`config.mk`:
```
export PLATFORM = ihp-sg13g2
export DESIGN_NAME = uart_mmio_tx_flat
export DESIGN_NICKNAME = d
export VERILOG_FILES = /design/src/rtl/uart_pkg.sv /design/src/rtl/uart_mmio_tx_if.sv /design/src/rtl/uart_tx_fifo.sv /design/src/rtl/uart_mmio_tx.sv /design/src/flat_wrapper.sv
export SDC_FILE = /design/constraint.sdc
export NUM_CORES = 1
export LEC_CHECK = 0
export BUFFER_PORTS_ARGS = -buffer_cell sg13g2_buf_2
export CAP_MARGIN = 25
export CORE_ASPECT_RATIO = 1.4
export CORE_MARGIN = 20
export CORE_UTILIZATION = 62
export CTS_BUF_LIST = sg13g2_buf_8
export CTS_CLUSTER_SIZE = 6
export DETAILED_ROUTE_END_ITERATION = 6
export GPL_TIMING_DRIVEN = 1
export PLACE_DENSITY = 0.84
export SKIP_CTS_REPAIR_TIMING = 1
export SLEW_MARGIN = 20
export SYNTH_ARGS = -nofsm -noshare
export SYNTH_HDL_FRONTEND = slang
export SYNTH_SLANG_ARGS = --single-unit
```
`constraint.sdc`:
```
create_clock -name clk -period 1.82 [get_ports clk]
set_clock_uncertainty 0.1 [all_clocks]
set_input_delay 0 -clock clk [delete_from_list [all_inputs] [get_ports clk]]
set_output_delay 0 -clock clk [all_outputs]
set_load 0.01 [all_outputs]
```
`src/rtl/uart_pkg.sv`:
```
// Shared types and constants for the MMIO UART transmitter.
package uart_pkg;

    localparam int unsigned UART_DATA_BITS  = 8;
    localparam logic        UART_IDLE_LEVEL = 1'b1;

    typedef enum logic [2:0] {
        IDLE,
        START,
        DATA,
        PARITY,
        STOP
    } tx_state_t;

endpackage

```
`src/rtl/uart_mmio_tx_if.sv`:
```
// Core-side MMIO write and status bundle for the UART transmitter.
interface uart_mmio_tx_if;

    logic        mmio_wea;
    logic [31:0] mmio_dat;
    logic        mmio_ready;
    logic        tx_busy;
    logic        tx_overflow;

    modport master (
        output mmio_wea, mmio_dat,
        input  mmio_ready, tx_busy, tx_overflow
    );

    modport slave (
        input  mmio_wea, mmio_dat,
        output mmio_ready, tx_busy, tx_overflow
    );

endinterface

```
`src/rtl/uart_tx_fifo.sv`:
```
// Synchronous FIFO with extra-MSB pointers; a push to a full FIFO is dropped even with a same-cycle pop.
module uart_tx_fifo #(
    parameter int unsigned DEPTH = 16,
    parameter int unsigned WIDTH = 8
) (
    input  logic             clk,
    input  logic             Rst,
    input  logic             push,
    input  logic [WIDTH-1:0] push_data,
    input  logic             pop,
    output logic [WIDTH-1:0] pop_data,
    output logic             full,
    output logic             empty
);

    localparam int unsigned AW = $clog2(DEPTH);
    localparam int unsigned PW = AW + 1;

    logic [PW-1:0]    wr_q;
    logic [PW-1:0]    rd_q;
    logic [WIDTH-1:0] mem [DEPTH];

    // Same index with differing wrap bits means the writer has lapped the reader.
    assign full     = (wr_q[AW] != rd_q[AW]) && (wr_q[AW-1:0] == rd_q[AW-1:0]);
    assign empty    = (wr_q == rd_q);
    assign pop_data = mem[rd_q[AW-1:0]];

    always_ff @(posedge clk) begin
        if (Rst) begin
            wr_q <= '0;
            rd_q <= '0;
        end else begin
            if (push && !full) wr_q <= wr_q + PW'(1);
            if (pop && !empty) rd_q <= rd_q + PW'(1);
        end
    end

    always_ff @(posedge clk) begin
        if (push && !full) mem[wr_q[AW-1:0]] <= push_data;
    end

endmodule

```
`src/rtl/uart_mmio_tx.sv`:
```
// MMIO-fed UART transmitter: byte FIFO plus baud-timed 8N1 serialiser.
// Define UART_TX_PARITY_EN to insert an even-parity bit (8E1 frames).
module uart_mmio_tx
    import uart_pkg::*;
#(
    parameter int unsigned CLKS_PER_BIT = 434,
    parameter int unsigned FIFO_DEPTH   = 16
) (
    input  logic             clk,
    input  logic             Rst,
    uart_mmio_tx_if.slave    bus,
    output logic             tx
);

    localparam int unsigned CW = $clog2(CLKS_PER_BIT);
    localparam int unsigned BW = $clog2(UART_DATA_BITS);

    tx_state_t                 state_q, state_d;
    logic [CW-1:0]             baud_q, baud_d;
    logic [BW-1:0]             bit_q, bit_d;
    logic [UART_DATA_BITS-1:0] data_q, data_d;
    logic                      tx_q, tx_d;
    logic                      ovf_q;

    logic                      full, empty, pop_c;
    logic [UART_DATA_BITS-1:0] head;
    logic                      baud_done, last_bit;

    wire unused_hi = ^bus.mmio_dat[31:UART_DATA_BITS];

    uart_tx_fifo #(
        .DEPTH (FIFO_DEPTH),
        .WIDTH (UART_DATA_BITS)
    ) u_fifo (
        .clk       (clk),
        .Rst       (Rst),
        .push      (bus.mmio_wea),
        .push_data (bus.mmio_dat[UART_DATA_BITS-1:0]),
        .pop       (pop_c),
        .pop_data  (head),
        .full      (full),
        .empty     (empty)
    );

    assign baud_done = (baud_q == CW'(CLKS_PER_BIT - 1));
    assign last_bit  = (bit_q == BW'(UART_DATA_BITS - 1));

    assign tx              = tx_q;
    assign bus.mmio_ready  = !full;
    assign bus.tx_busy     = (state_q != IDLE) || !empty;
    assign bus.tx_overflow = ovf_q;

    // State register and datapath registers
    always_ff @(posedge clk) begin
        if (Rst) begin
            state_q <= IDLE;
            baud_q  <= '0;
            bit_q   <= '0;
            data_q  <= '0;
            tx_q    <= UART_IDLE_LEVEL;
            ovf_q   <= 1'b0;
        end else begin
            state_q <= state_d;
            baud_q  <= baud_d;
            bit_q   <= bit_d;
            data_q  <= data_d;
            tx_q    <= tx_d;
            if (bus.mmio_wea && full) ovf_q <= 1'b1;
        end
    end

    // Next-state logic
    always_comb begin
        state_d = state_q;
        case (state_q)
            IDLE:   if (!empty) state_d = START;
            START:  if (baud_done) state_d = DATA;
`ifdef UART_TX_PARITY_EN
            DATA:   if (baud_done && last_bit) state_d = PARITY;
`else
            DATA:   if (baud_done && last_bit) state_d = STOP;
`endif
            PARITY: if (baud_done) state_d = STOP;
            STOP:   if (baud_done) state_d = empty ? IDLE : START;
            default: state_d = IDLE;
        endcase
    end

    // Output logic: pop on entry to START, line level follows the next state
    always_comb begin
        pop_c  = (state_d == START) && (state_q != START);
        baud_d = (baud_done || state_q == IDLE) ? '0 : baud_q + CW'(1);
        bit_d  = bit_q;
        data_d = data_q;
        tx_d   = UART_IDLE_LEVEL;
        if (state_q == DATA && baud_done) bit_d = bit_q + BW'(1);
        if (pop_c) data_d = head;
        case (state_d)
            START:   tx_d = 1'b0;
            DATA:    tx_d = data_d[bit_d];
            PARITY:  tx_d = ^data_q;
            default: tx_d = UART_IDLE_LEVEL;
        endcase
    end

endmodule

```
`src/flat_wrapper.sv`:
```
// flat-port wrapper written by rule: the top's interface ports become plain ports
module uart_mmio_tx_flat import uart_pkg::*;
#(
    parameter int unsigned CLKS_PER_BIT = 434,
    parameter int unsigned FIFO_DEPTH   = 16
)
  (clk, Rst, tx, bus_mmio_wea, bus_mmio_dat, bus_mmio_ready, bus_tx_busy, bus_tx_overflow);
  uart_mmio_tx_if bus_i ();
  input  logic clk;
  input  logic Rst;
  output logic tx;
  input wire logic [$bits(bus_i.mmio_wea)-1:0] bus_mmio_wea;
  input wire logic [$bits(bus_i.mmio_dat)-1:0] bus_mmio_dat;
  output wire logic [$bits(bus_i.mmio_ready)-1:0] bus_mmio_ready;
  output wire logic [$bits(bus_i.tx_busy)-1:0] bus_tx_busy;
  output wire logic [$bits(bus_i.tx_overflow)-1:0] bus_tx_overflow;
  assign bus_i.mmio_wea = bus_mmio_wea;
  assign bus_i.mmio_dat = bus_mmio_dat;
  assign bus_mmio_ready = bus_i.mmio_ready;
  assign bus_tx_busy = bus_i.tx_busy;
  assign bus_tx_overflow = bus_i.tx_overflow;
  uart_mmio_tx #(.CLKS_PER_BIT(CLKS_PER_BIT), .FIFO_DEPTH(FIFO_DEPTH)) u_core (.clk(clk), .Rst(Rst), .bus(bus_i), .tx(tx));
endmodule
```
`ihp-sg13g2_excerpts/config.mk`:
```
# Excerpt of ihp-sg13g2/config.mk
# The design's config.mk overrides what is set with ?=.
export DONT_USE_CELLS += \
sg13g2_lgcp_1 \
sg13g2_sighold \
sg13g2_slgcp_1 \
sg13g2_dfrbp_2
export IO_PLACER_V ?= Metal2
export IO_PLACER_H ?= Metal3
export MIN_ROUTING_LAYER    ?= Metal2
export MAX_ROUTING_LAYER    ?= Metal5
```
`ihp-sg13g2_excerpts/tech.lef`:
```
# Excerpt of ihp-sg13g2/lef/sg13g2_tech.lef
LAYER Metal2
  TYPE ROUTING ;
  DIRECTION VERTICAL ;
  PITCH 0.48 ;
  WIDTH 0.20 ;
END Metal2
LAYER Metal3
  TYPE ROUTING ;
  DIRECTION HORIZONTAL ;
  PITCH 0.42 ;
  WIDTH 0.20 ;
END Metal3
LAYER Metal4
  TYPE ROUTING ;
  DIRECTION VERTICAL ;
  PITCH 0.48 ;
  WIDTH 0.20 ;
END Metal4
LAYER Metal5
  TYPE ROUTING ;
  DIRECTION HORIZONTAL ;
  PITCH 0.42 ;
  WIDTH 0.20 ;
END Metal5
# Excerpt of ihp-sg13g2/lef/sg13g2_stdcell.lef
SITE CoreSite
  CLASS CORE ;
  SIZE 0.48 BY 3.78 ;
END CoreSite
```
`ihp-sg13g2_excerpts/setRC.tcl`:
```
# Excerpt of ihp-sg13g2/setRC.tcl
# Resistance in kohm and capacitance in pF, per um of wire. Final timing uses extracted values instead.
set_layer_rc -layer Metal2 -resistance 2.53519E-03 -capacitance 1.69121E-04
set_layer_rc -layer Metal3 -resistance 1.54329E-03 -capacitance 1.82832E-04
set_layer_rc -layer Metal4 -resistance 6.31424E-04 -capacitance 1.66454E-04
set_layer_rc -layer Metal5 -resistance 6.84051E-04 -capacitance 8.57431E-05
set_wire_rc -signal -resistance 2.07259E-03 -capacitance 1.73072E-04
set_wire_rc -clock -resistance 2.48603E-03 -capacitance 1.44812E-04
```
`ihp-sg13g2_excerpts/cells.lib`:
```
/* An excerpt, not the whole library; the values are those that the flow read. Cells: for some kinds
   of gate, the type with the most total area after synthesis (run 1). Some cells of the worst setup
   path after layout (run 1) are included. Some of that path's arcs have their delay table, with
   only the index points near the path's slews and loads. Of an arc's conditions, only those that
   set its delay on the path are kept. Everything else is left out. */
/* ihp-sg13g2/lib/sg13g2_stdcell_typ_1p20V_25C.lib */
library (sg13g2_stdcell_typ_1p20V_25C) {
  delay_model : table_lookup;
  capacitive_load_unit (1,pf);
  leakage_power_unit : "1pW";
  time_unit : "1ns";
  voltage_unit : "1V";
  nom_temperature : 25;
  nom_voltage : 1.2;
  operating_conditions (sg13g2_stdcell_typ_1p20V_25C) {
    process : 1;
    temperature : 25;
    voltage : 1.2;
  }
  lu_table_template (TIMING_DELAY_7x7ds1) {
    variable_1 : input_net_transition;
    variable_2 : total_output_net_capacitance;
  }
  cell (sg13g2_a221oi_1) {
    area : 14.5152;
    pin (Y) {
      direction : "output";
      function : "!((A1*A2)+(B1*B2)+C1)";
      timing () {
        related_pin : "B2";
        timing_sense : negative_unate;
        timing_type : combinational;
        when : "(A1 * !A2 * B1 * !C1)";
        cell_rise (TIMING_DELAY_7x7ds1) {
          index_1 ("0.0186, 0.0966");
          index_2 ("0.001, 0.0234, 0.039");
          values ( \
            "0.107336, 0.3069, 0.444153", \
            "0.136267, 0.33759, 0.475176" \
          );
        }
      }
    }
    pin (A1) {
      direction : "input";
      capacitance : 0.00296655;
    }
    pin (A2) {
      direction : "input";
      capacitance : 0.00300247;
    }
    pin (B1) {
      direction : "input";
      capacitance : 0.00292453;
    }
    pin (B2) {
      direction : "input";
      capacitance : 0.00302059;
    }
    pin (C1) {
      direction : "input";
      capacitance : 0.0028559;
    }
  }
  cell (sg13g2_and4_1) {
    area : 14.5152;
    pin (X) {
      direction : "output";
      function : "(A*B*C*D)";
      timing () {
        related_pin : "B";
        timing_sense : positive_unate;
        timing_type : combinational;
        cell_rise (TIMING_DELAY_7x7ds1) {
          index_1 ("0.0186, 0.0966, 0.174");
          index_2 ("0.001, 0.0234");
          values ( \
            "0.127583, 0.210797", \
            "0.157046, 0.240545", \
            "0.18056, 0.26552" \
          );
        }
      }
    }
    pin (A) {
      direction : "input";
      capacitance : 0.00236977;
    }
    pin (B) {
      direction : "input";
      capacitance : 0.00249579;
    }
    pin (C) {
      direction : "input";
      capacitance : 0.00249119;
    }
    pin (D) {
      direction : "input";
      capacitance : 0.00249915;
    }
  }
  cell (sg13g2_dfrbpq_1) {
    area : 48.9888;
    cell_leakage_power : 510.516;
    pin (Q) {
      direction : "output";
      function : "IQ";
      timing () {
        related_pin : "CLK";
        timing_sense : non_unate;
        timing_type : rising_edge;
        cell_fall (TIMING_DELAY_7x7ds1) {
          index_1 ("0.0186, 0.0966");
          index_2 ("0.001, 0.0234, 0.039");
          values ( \
            "0.154285, 0.209118, 0.243731", \
            "0.191894, 0.246853, 0.281603" \
          );
        }
      }
    }
    pin (CLK) {
      direction : "input";
      capacitance : 0.00276968;
    }
    pin (D) {
      direction : "input";
      capacitance : 0.00141962;
    }
    pin (RESET_B) {
      direction : "input";
      capacitance : 0.00508666;
    }
    ff (IQ,IQN) {
      clear : "RESET_B'";
      clocked_on : "CLK";
      next_state : "D";
    }
  }
  cell (sg13g2_mux2_1) {
    area : 18.144;
    cell_leakage_power : 246.339;
    pin (X) {
      direction : "output";
      function : "(!S*A0)+(S*A1)";
      timing () {
        related_pin : "S";
        timing_sense : positive_unate;
        timing_type : combinational;
        when : "(!A0 * A1)";
        cell_fall (TIMING_DELAY_7x7ds1) {
          index_1 ("0.0186, 0.0966");
          index_2 ("0.001, 0.0234, 0.039");
          values ( \
            "0.108231, 0.174103, 0.210186", \
            "0.13872, 0.20482, 0.241274" \
          );
        }
      }
    }
    pin (A0) {
      direction : "input";
      capacitance : 0.00278055;
    }
    pin (A1) {
      direction : "input";
      capacitance : 0.00288461;
    }
    pin (S) {
      direction : "input";
      capacitance : 0.00505031;
    }
  }
  cell (sg13g2_nor2_1) {
    area : 7.2576;
    cell_leakage_power : 82.9235;
    pin (Y) {
      direction : "output";
      function : "!(A+B)";
    }
    pin (A) {
      direction : "input";
      capacitance : 0.00304068;
    }
    pin (B) {
      direction : "input";
      capacitance : 0.00291906;
    }
  }
  cell (sg13g2_nor2_2) {
    area : 10.8864;
    pin (Y) {
      direction : "output";
      function : "!(A+B)";
      timing () {
        related_pin : "B";
        timing_sense : negative_unate;
        timing_type : combinational;
        cell_fall (TIMING_DELAY_7x7ds1) {
          index_1 ("0.0186, 0.0966, 0.174");
          index_2 ("0.0234, 0.039");
          values ( \
            "0.0476104, 0.0650549", \
            "0.0870498, 0.10944", \
            "0.112864, 0.141504" \
          );
        }
      }
    }
    pin (A) {
      direction : "input";
      capacitance : 0.00580332;
    }
    pin (B) {
      direction : "input";
      capacitance : 0.00560432;
    }
  }
  cell (sg13g2_o21ai_1) {
    area : 9.072;
    pin (Y) {
      direction : "output";
      function : "!((A1+A2)*B1)";
      timing () {
        related_pin : "A2";
        timing_sense : negative_unate;
        timing_type : combinational;
        cell_fall (TIMING_DELAY_7x7ds1) {
          index_1 ("0.0186, 0.0966");
          index_2 ("0.001, 0.0234");
          values ( \
            "0.0393224, 0.133673", \
            "0.0625656, 0.168741" \
          );
        }
      }
    }
    pin (A1) {
      direction : "input";
      capacitance : 0.00337155;
    }
    pin (A2) {
      direction : "input";
      capacitance : 0.0033406;
    }
    pin (B1) {
      direction : "input";
      capacitance : 0.00320963;
    }
  }
  cell (sg13g2_xor2_1) {
    area : 14.5152;
    pin (X) {
      direction : "output";
      function : "(A^B)";
      timing () {
        related_pin : "A";
        timing_sense : positive_unate;
        timing_type : combinational;
        when : "!B";
        cell_fall (TIMING_DELAY_7x7ds1) {
          index_1 ("0.0186, 0.0966");
          index_2 ("0.001, 0.0234");
          values ( \
            "0.0876569, 0.14919", \
            "0.116582, 0.179129" \
          );
        }
      }
    }
    pin (A) {
      direction : "input";
      capacitance : 0.00574527;
    }
    pin (B) {
      direction : "input";
      capacitance : 0.00513561;
    }
  }
}
```
# ---- Cells and area after synthesis (run 1), for the excerpt's cell types
# cell_type n area_um2
set synth_cells_by_type {}
lappend synth_cells_by_type {dfrbpq_1 167 8181.1}
lappend synth_cells_by_type {mux2_1 133 2413.2}
lappend synth_cells_by_type {nor2_1 46 333.8}
lappend synth_cells_by_type {xor2_1 12 174.2}
lappend synth_cells_by_type {o21ai_1 9 81.6}
lappend synth_cells_by_type {a221oi_1 2 29.0}
lappend synth_cells_by_type {and4_1 1 14.5}
lappend synth_cells_by_type {nor2_2 1 10.9}
lappend synth_cells_by_type {{types not in the excerpt (33)} 228 3347.2}
lappend synth_cells_by_type {total 599 14585.6}

# ---- Slew, load and delay along the final worst setup path (run 1)
# Loads are pin plus wire capacitance. Wire resistance can move a delay away from a plain table lookup.
dict set report layout_path_start {
  kind {reg2reg}
  launch_clk_at_ns 0.2976
}
# cell_type pins edges input_wire_delay_ns input_slew_ns load_cap_pF arc_delay_ns
set layout_arcs {}
lappend layout_arcs {dfrbpq_1 CLK->Q rise->fall 0.0000 0.0248 0.0250 0.2154}
lappend layout_arcs {xor2_1 A->X fall->fall 0.0004 0.0824 0.0073 0.1288}
lappend layout_arcs {nor4_2 A->Y fall->rise 0.0001 0.0682 0.0207 0.2456}
lappend layout_arcs {a21o_2 A2->X rise->rise 0.0004 0.2269 0.0371 0.2260}
lappend layout_arcs {nor2_2 B->Y rise->fall 0.0004 0.0923 0.0363 0.1027}
lappend layout_arcs {mux2_1 S->X fall->fall 0.0004 0.0748 0.0100 0.1568}
lappend layout_arcs {a221oi_1 B2->Y fall->rise 0.0002 0.0542 0.0057 0.1626}
lappend layout_arcs {and4_1 B->X rise->rise 0.0000 0.1384 0.0052 0.1857}
lappend layout_arcs {o21ai_1 A2->Y rise->fall 0.0000 0.0476 0.0016 0.0508}
dict set report layout_capture {
  arrival_time_ns 1.7738
  required_ns 1.9001
  slack_ns 0.1262
}

==> qor.csv, run 1 <==
metric;value;unit
status;complete, but fails checks;
violations;max-fanout violations;
crit_fanout;6;
fillers;856;
grt_pass1_wl;37470;um
fanout_violations;1;
crit_type;flip-flop to flip-flop;
rows;47;
combPwrFrac;13.4;%
ys_ff_latch;167;
antenna_left;0;
cp-end-kind;flip-flop;
syn_area;14590;um2
drt_iter0_markers;260;
htree_levels;5;
drt-total-wl;23940;um
finalSetupTns;0;ns
worstMarginPinSlew;0.3189;ns
antennaDiodeCount;0;
die_w;169.6;um
port_buffers;14;
drcViolationCount;0;
dieArea;37570;um2
finalSetupViolations;0;
finalCritPeriodShare;93.06;%
synth_top_cell_area_share;56.09;%
vias;5150;
grt_pass1_vias;5427;
overflow;0;
die_y;221.5;um
yosysMostFrequentCell;dfrbpq_1;
clk_pin_slew_worst_paths;0.03;ns
intPower;0.008224;W
gr-usage-all-layers;8.825;%
rsz0062_at_grt;false;
max_freq;590.4;MHz
antenna_found_initial;0;
finalMaxSlewViolations;0;
ys_warn_count;1;
synthFlopType;dfrbpq_1;
maxCapViolCount;0;
critical_path.startpoint;u_core.u_fifo.rd_q[0];
holdCritPathClass;input pin to flip-flop;
swShare;18.41;%
grt_max_degree;17;
pwr-share-seq;56.2;%
worst-endpoint-required;1.90;ns
period_needed;1.694;ns
drive_gt1_share;11.90;%
routed_via_density;6.009;
synth_cell_types;41;
slew-limit-headroom;87.28;%
grt_use_metal2;24.67;%
grt_use_metal4;0.3559;%
power_density;581.6;nW/um2
num-nets-final;887;
synth_common_cells;167 x dfrbpq_1, 133 x mux2_1, 46 x nor2_1, 35 x mux4_1, 34 x buf_1;
top_usage_layer;Metal2;
tapCellCount;0;
yosys-top-cells-area;dfrbpq_1 56%, mux2_1 17%, mux4_1 9.1%;
place.gp.congestion;0.4790;
syn_to_final_growth;18.83;%
ioPinCount;39;
cts_tree;done;
postSynthAreaPerCell;24.35;um2
clock-root-buffer;buf_8;
crit_arrival;1.77;ns
p_sw;0.001856;W
ir_drop;0.007014;V
total_leakage_power;477.5;nW
clock_latency;0.31;ns
clk_path_buf_depth;3;
r2r_start;u_core.u_fifo.rd_q[0];
ys_seq_area_share;56.09;%
drt_pass1_iterations;4;
yosysTopAreaCell;dfrbpq_1;
hold_viol_final;0;
p_clk_share;30.4;%
wl_per_cell;27.93;um
start_util;63.58;%
clock_sinks;167;
fin_area;17330;um2
hold_start;Rst;
grt_use_metal3;11.92;%
syn-instance-count;599;
dp_hpwl;17670;um
core;22940;um2
place_area;15950;um2
cts_buffers;49;
cp-start-kind;flip-flop;
-- cell families after synthesis --
family | after synthesis | share of synthesized area [%]
buf+inv | 65 | 4.292
flops | 167 | 56.09
xor+xnor | 33 | 3.284
simple gates | 130 | 7.949
other cells | 1 | 0.04976
compound gates | 33 | 2.373
mux | 170 | 25.96
-- through the flow --
step                setup WS [ns]  cells  power [W]  hold slack, ns  util [%]
CTS                       0.01828    845    0.01007         -0.2357     74.75
finish                     0.1262    857    0.01008          0.1423     75.56
global route             0.009955    857    0.01040          0.1350     75.56
floorplan                  0.1912    765   0.006734         0.01838         -
detailed placement        0.06821    789   0.007017         0.08126     69.55
global placement           0.1185    789   0.006969         0.07996     69.55
-- layer usage --
layer	vias to the layer above	wire, um
Metal5	-	0
Metal4	0	874
Metal3	147	9014
Metal2	2368	14050
Metal1	2635	-
-- power by group through the flow --
| stage | Combinational, W | Clock [W] | Sequential, W |
|---|---|---|---|
| 3_3_place_gp | 0.00128 | 0 | 0.00569 |
| 5_1_grt | 0.00146 | 0.00325 | 0.00569 |
| 4_1_cts | 0.00132 | 0.00308 | 0.00567 |
| 6_report | 0.00135 | 0.00306 | 0.00567 |
| 3_5_place_dp | 0.00131 | 0 | 0.00571 |
| 2_1_floorplan | 0.00109 | 0 | 0.00564 |
-- state kept, by name, summed over array words and instances (netlist names), named ones only --
| name | flops |
|---|---|
| u_core.bit_q | 3 |
| u_core.u_fifo.rd_q | 5 |
| u_core.baud_q | 9 |
| u_core.bus.tx_overflow | 1 |
| u_core.tx | 1 |
| u_core.state_q | 3 |
| u_core.u_fifo.mem | 128 |
| u_core.data_q | 8 |
| u_core.u_fifo.wr_q | 5 |
-- path summary, 6_finish.rpt --
| path | to | cells after the start | slack (ns) |
|---|---|---|---|
| max reg2reg | u_core.tx | 8 | 0.13 |
| min | u_core.data_q[0] | 3 | 0.14 |
| min reg2reg | u_core.bus.tx_overflow | 2 | 0.19 |
| max | u_core.tx | 8 | 0.13 |
-- area by class of cell --
type | instances | area, um2 | area share [%]
clock inverter | 7 | 38.10 | 0.2198
clock buffer | 49 | 1156 | 6.668
sequential | 167 | 8181 | 47.20
timing repair buffer | 93 | 927.2 | 5.349
multi-input combinational | 366 | 5775 | 33.32
inverter | 8 | 43.55 | 0.2512
tie | 167 | 1212 | 6.993
-- placed cells by master, fill, tap and decap left out, types with 15 or more instances in the layout --
cell type	n
tiehi	167
dfrbpq_1	167
buf_1	44
mux2_1	133
buf_8	53
buf_2	29
nand2_1	17
nor2_1	46
inv_1	15
xnor2_1	21
mux4_1	35
-- worst max-delay path: stages (launching register included) --
cell and delay [ns]:
dfrbpq_1 0.22, xor2_1 0.13, nor4_2 0.25, a21o_2 0.23, nor2_2 0.10, mux2_1 0.16
a221oi_1 0.16, and4_1 0.19, o21ai_1 0.05
No activity file was read; power rests on OpenSTA's default activity.
==> inputs of run 2 (changes only) <==
- clock period: 1.82 -> 1.6 ns (I/O delays scaled with it)
==> run 2 against run 1 <==
The run still ends with max-fanout violations unresolved. Utilization rose by 3.1 points. Global-route usage rose by 0.34 points. Final area rose by 4.1%. Largest cell class unchanged. Largest power group unchanged.
==> qor.csv, run 2 (synthesized netlist as in run 1, its figures left out) <==
metric;value;unit;change
status;complete, but fails checks;;
violations;max-fanout violations;;
metal4_length;1087;um;+24%
cp-start-kind;flip-flop;;
worst-endpoint-required;1.68;ns;-0.22 ns
placed_cells;812;;+2.9%
hold_start;bus_mmio_dat[1];;
wl_per_cell;28.25;um;+1.1%
hold_viol_final;0;;unchanged
grt_pass1_vias;5518;;+1.7%
r2r_setup_slack;0.01;ns;-0.11 ns
clk_path_buf_depth;3;;unchanged
layout_commonest_cell;tiehi;;
drive_gt1_share;16.22;%;+4.3 points
clock_sinks;167;;unchanged
htree_levels;5;;unchanged
vias;5359;;+4.1%
cts_buffers;49;;unchanged
place.gp.congestion;0.4741;;-1.0%
fin_cells;894;;+4.3%
crit_arrival;1.67;ns;-0.10 ns
cp_num_buf_inv;2;;+2
dp_hpwl;18510;um;+4.8%
cts_tree;done;;
fin_area;18040;um2;+4.1%
dieArea;37570;um2;unchanged
port_buffers;14;;unchanged
cp_slowest_stage_delay;0.20;ns;-0.05 ns
crit_fanout;6;;unchanged
finalSetupViolations;0;;unchanged
routed_via_density;5.994;;-0.25%
clock-root-buffer;buf_8;;
rsz0062_at_grt;true;;
ff_latch_area;8190;um2;+0.11%
r2r_start;u_core.u_fifo.rd_q[0];;
start_util;63.58;%;unchanged
finalCritPeriodShare;99.25;%;+6.2 points
holdPathStages;3;;unchanged
cp-end-kind;flip-flop;;
cpLargestDelayFamily;simple AND/OR/NAND/NOR gates;;
gr-usage-all-layers;9.168;%;+0.34 points
crit_type;flip-flop to flip-flop;;
total_leakage_power;451.8;nW;-5.4%
wl_metal2;15100;um;+7.5%
grt_pass1_wl;38460;um;+2.6%
max_freq;629.7;MHz;+6.7%
wl_metal3;9067;um;+0.59%
antennaDiodeCount;0;;unchanged
maxCapViolCount;0;;unchanged
grt_max_degree;17;;unchanged
cp_cell_sequence;xor2_1 > nor4_2 > buf_2 > nand2b_2 > and3_2 > and2_2 > and3_2 > buf_8 > xnor2_1 > nor2_1;;
fanout_violations;1;;unchanged
die_y;221.5;um;unchanged
drt_iter0_markers;304;;+17%
period_needed;1.588;ns;-0.1057 ns
r2r_cells;10;;+2
antenna_left;0;;unchanged
mostFrequentLayoutCells;167 x tiehi, 162 x dfrbpq_1, 133 x mux2_1;;
antenna_found_initial;0;;unchanged
die_w;169.6;um;unchanged
drt_pass1_iterations;4;;unchanged
power_density;648.9;nW/um2;+12%
reg2reg_to;u_core.u_fifo.wr_q[4];;
ioPinCount;39;;unchanged
worstMarginPinSlew;0.2585;ns;-0.06040 ns
finalMaxSlewViolations;0;;unchanged
tapCellCount;0;;unchanged
drcViolationCount;0;;unchanged
holdCritPathClass;input pin to flip-flop;;
syn_to_final_growth;23.65;%;
fillers;807;;-5.7%
core;22940;um2;unchanged
place_area;16290;um2;+2.1%
overflow;0;;unchanged
path_common_cell;and3_2;;
min_to;u_core.u_fifo.mem[0][1];;
rows;47;;unchanged
ir_drop;0.008284;V;+18%
clock_latency;0.31;ns;about the same
cp_slowest_cell;nor4_2;;
drt-total-wl;25260;um;+5.5%
multi_input_area;5893;um2;+2.0%
num-nets-final;924;;+4.2%
slew-limit-headroom;89.69;%;+2.4 points
clk_pin_slew_worst_paths;0.03;ns;about the same
power;0.01170;W;+16%
largest_reg_flops;128;;unchanged
[run 2: cell count changes in the layout (fill, tap and decap cells not counted), sizes merged]
cell / change
buf: +37
[run 2: how the worst max path moves through the flow]
stage,startpoint,end,slack (ns),cells past startpoint
floorplan,u_core.u_fifo.wr_q[1],u_core.tx,0.003,11
global placement,u_core.u_fifo.wr_q[2],u_core.u_fifo.rd_q[4],-0.03,10
detailed placement,u_core.u_fifo.wr_q[3],u_core.u_fifo.mem[10][0],-0.12,10
CTS,u_core.u_fifo.wr_q[3],u_core.u_fifo.mem[10][7],-0.16,10
global route,u_core.baud_q[8],u_core.tx,-0.07,10
finish,u_core.u_fifo.rd_q[0],u_core.u_fifo.wr_q[4],0.01,10
[run 2: final cells by class]
| class | count | area share [%] |
|---|---|---|
| Sequential cell | 167 | 45.41 |
| Multi-Input combinational cell | 366 | 32.68 |
| Clock inverter | 7 | 0.2113 |
| Timing Repair Buffer | 130 | 8.330 |
| Inverter | 8 | 0.2414 |
| Clock buffer | 49 | 6.408 |
| Tie cell | 167 | 6.720 |
[run 2: through the flow]
stage                     util (%)  setup WS, ns  TNS [ns]  hold slack, ns
after floorplan                  -      0.002995         0         0.01838
after global placement       71.01      -0.02812  -0.09455         0.09923
after detailed placement     71.01       -0.1225    -1.975          0.1054
after CTS                    76.22       -0.1565    -4.400         -0.2142
after global routing         78.62      -0.06703    -1.282          0.1341
final                        78.62       0.01199         0          0.1634
[run 2: metal layers]
| metal | up-vias | GRT usage, % | share of wire [%] |
|---|---|---|---|
| Metal5 | - | 0 | 0.0040 |
| Metal3 | 161 | 11.74 | 36 |
| Metal4 | 2 | 0.6627 | 4.3 |
| Metal2 | 2480 | 26.17 | 60 |
| Metal1 | 2716 | - | - |
[run 2: report_power, final]
group	internal [W]	switching, W
logic	0.000986	0.000784
registers	0.00626	0.000182
clock network	0.00225	0.00124
total	0.00950	0.00221
[run 2: worst min-delay path, stage by stage]
cell and delay, ns:
dlygate4sd3_1 0.35, buf_2 0.08, mux2_1 0.09
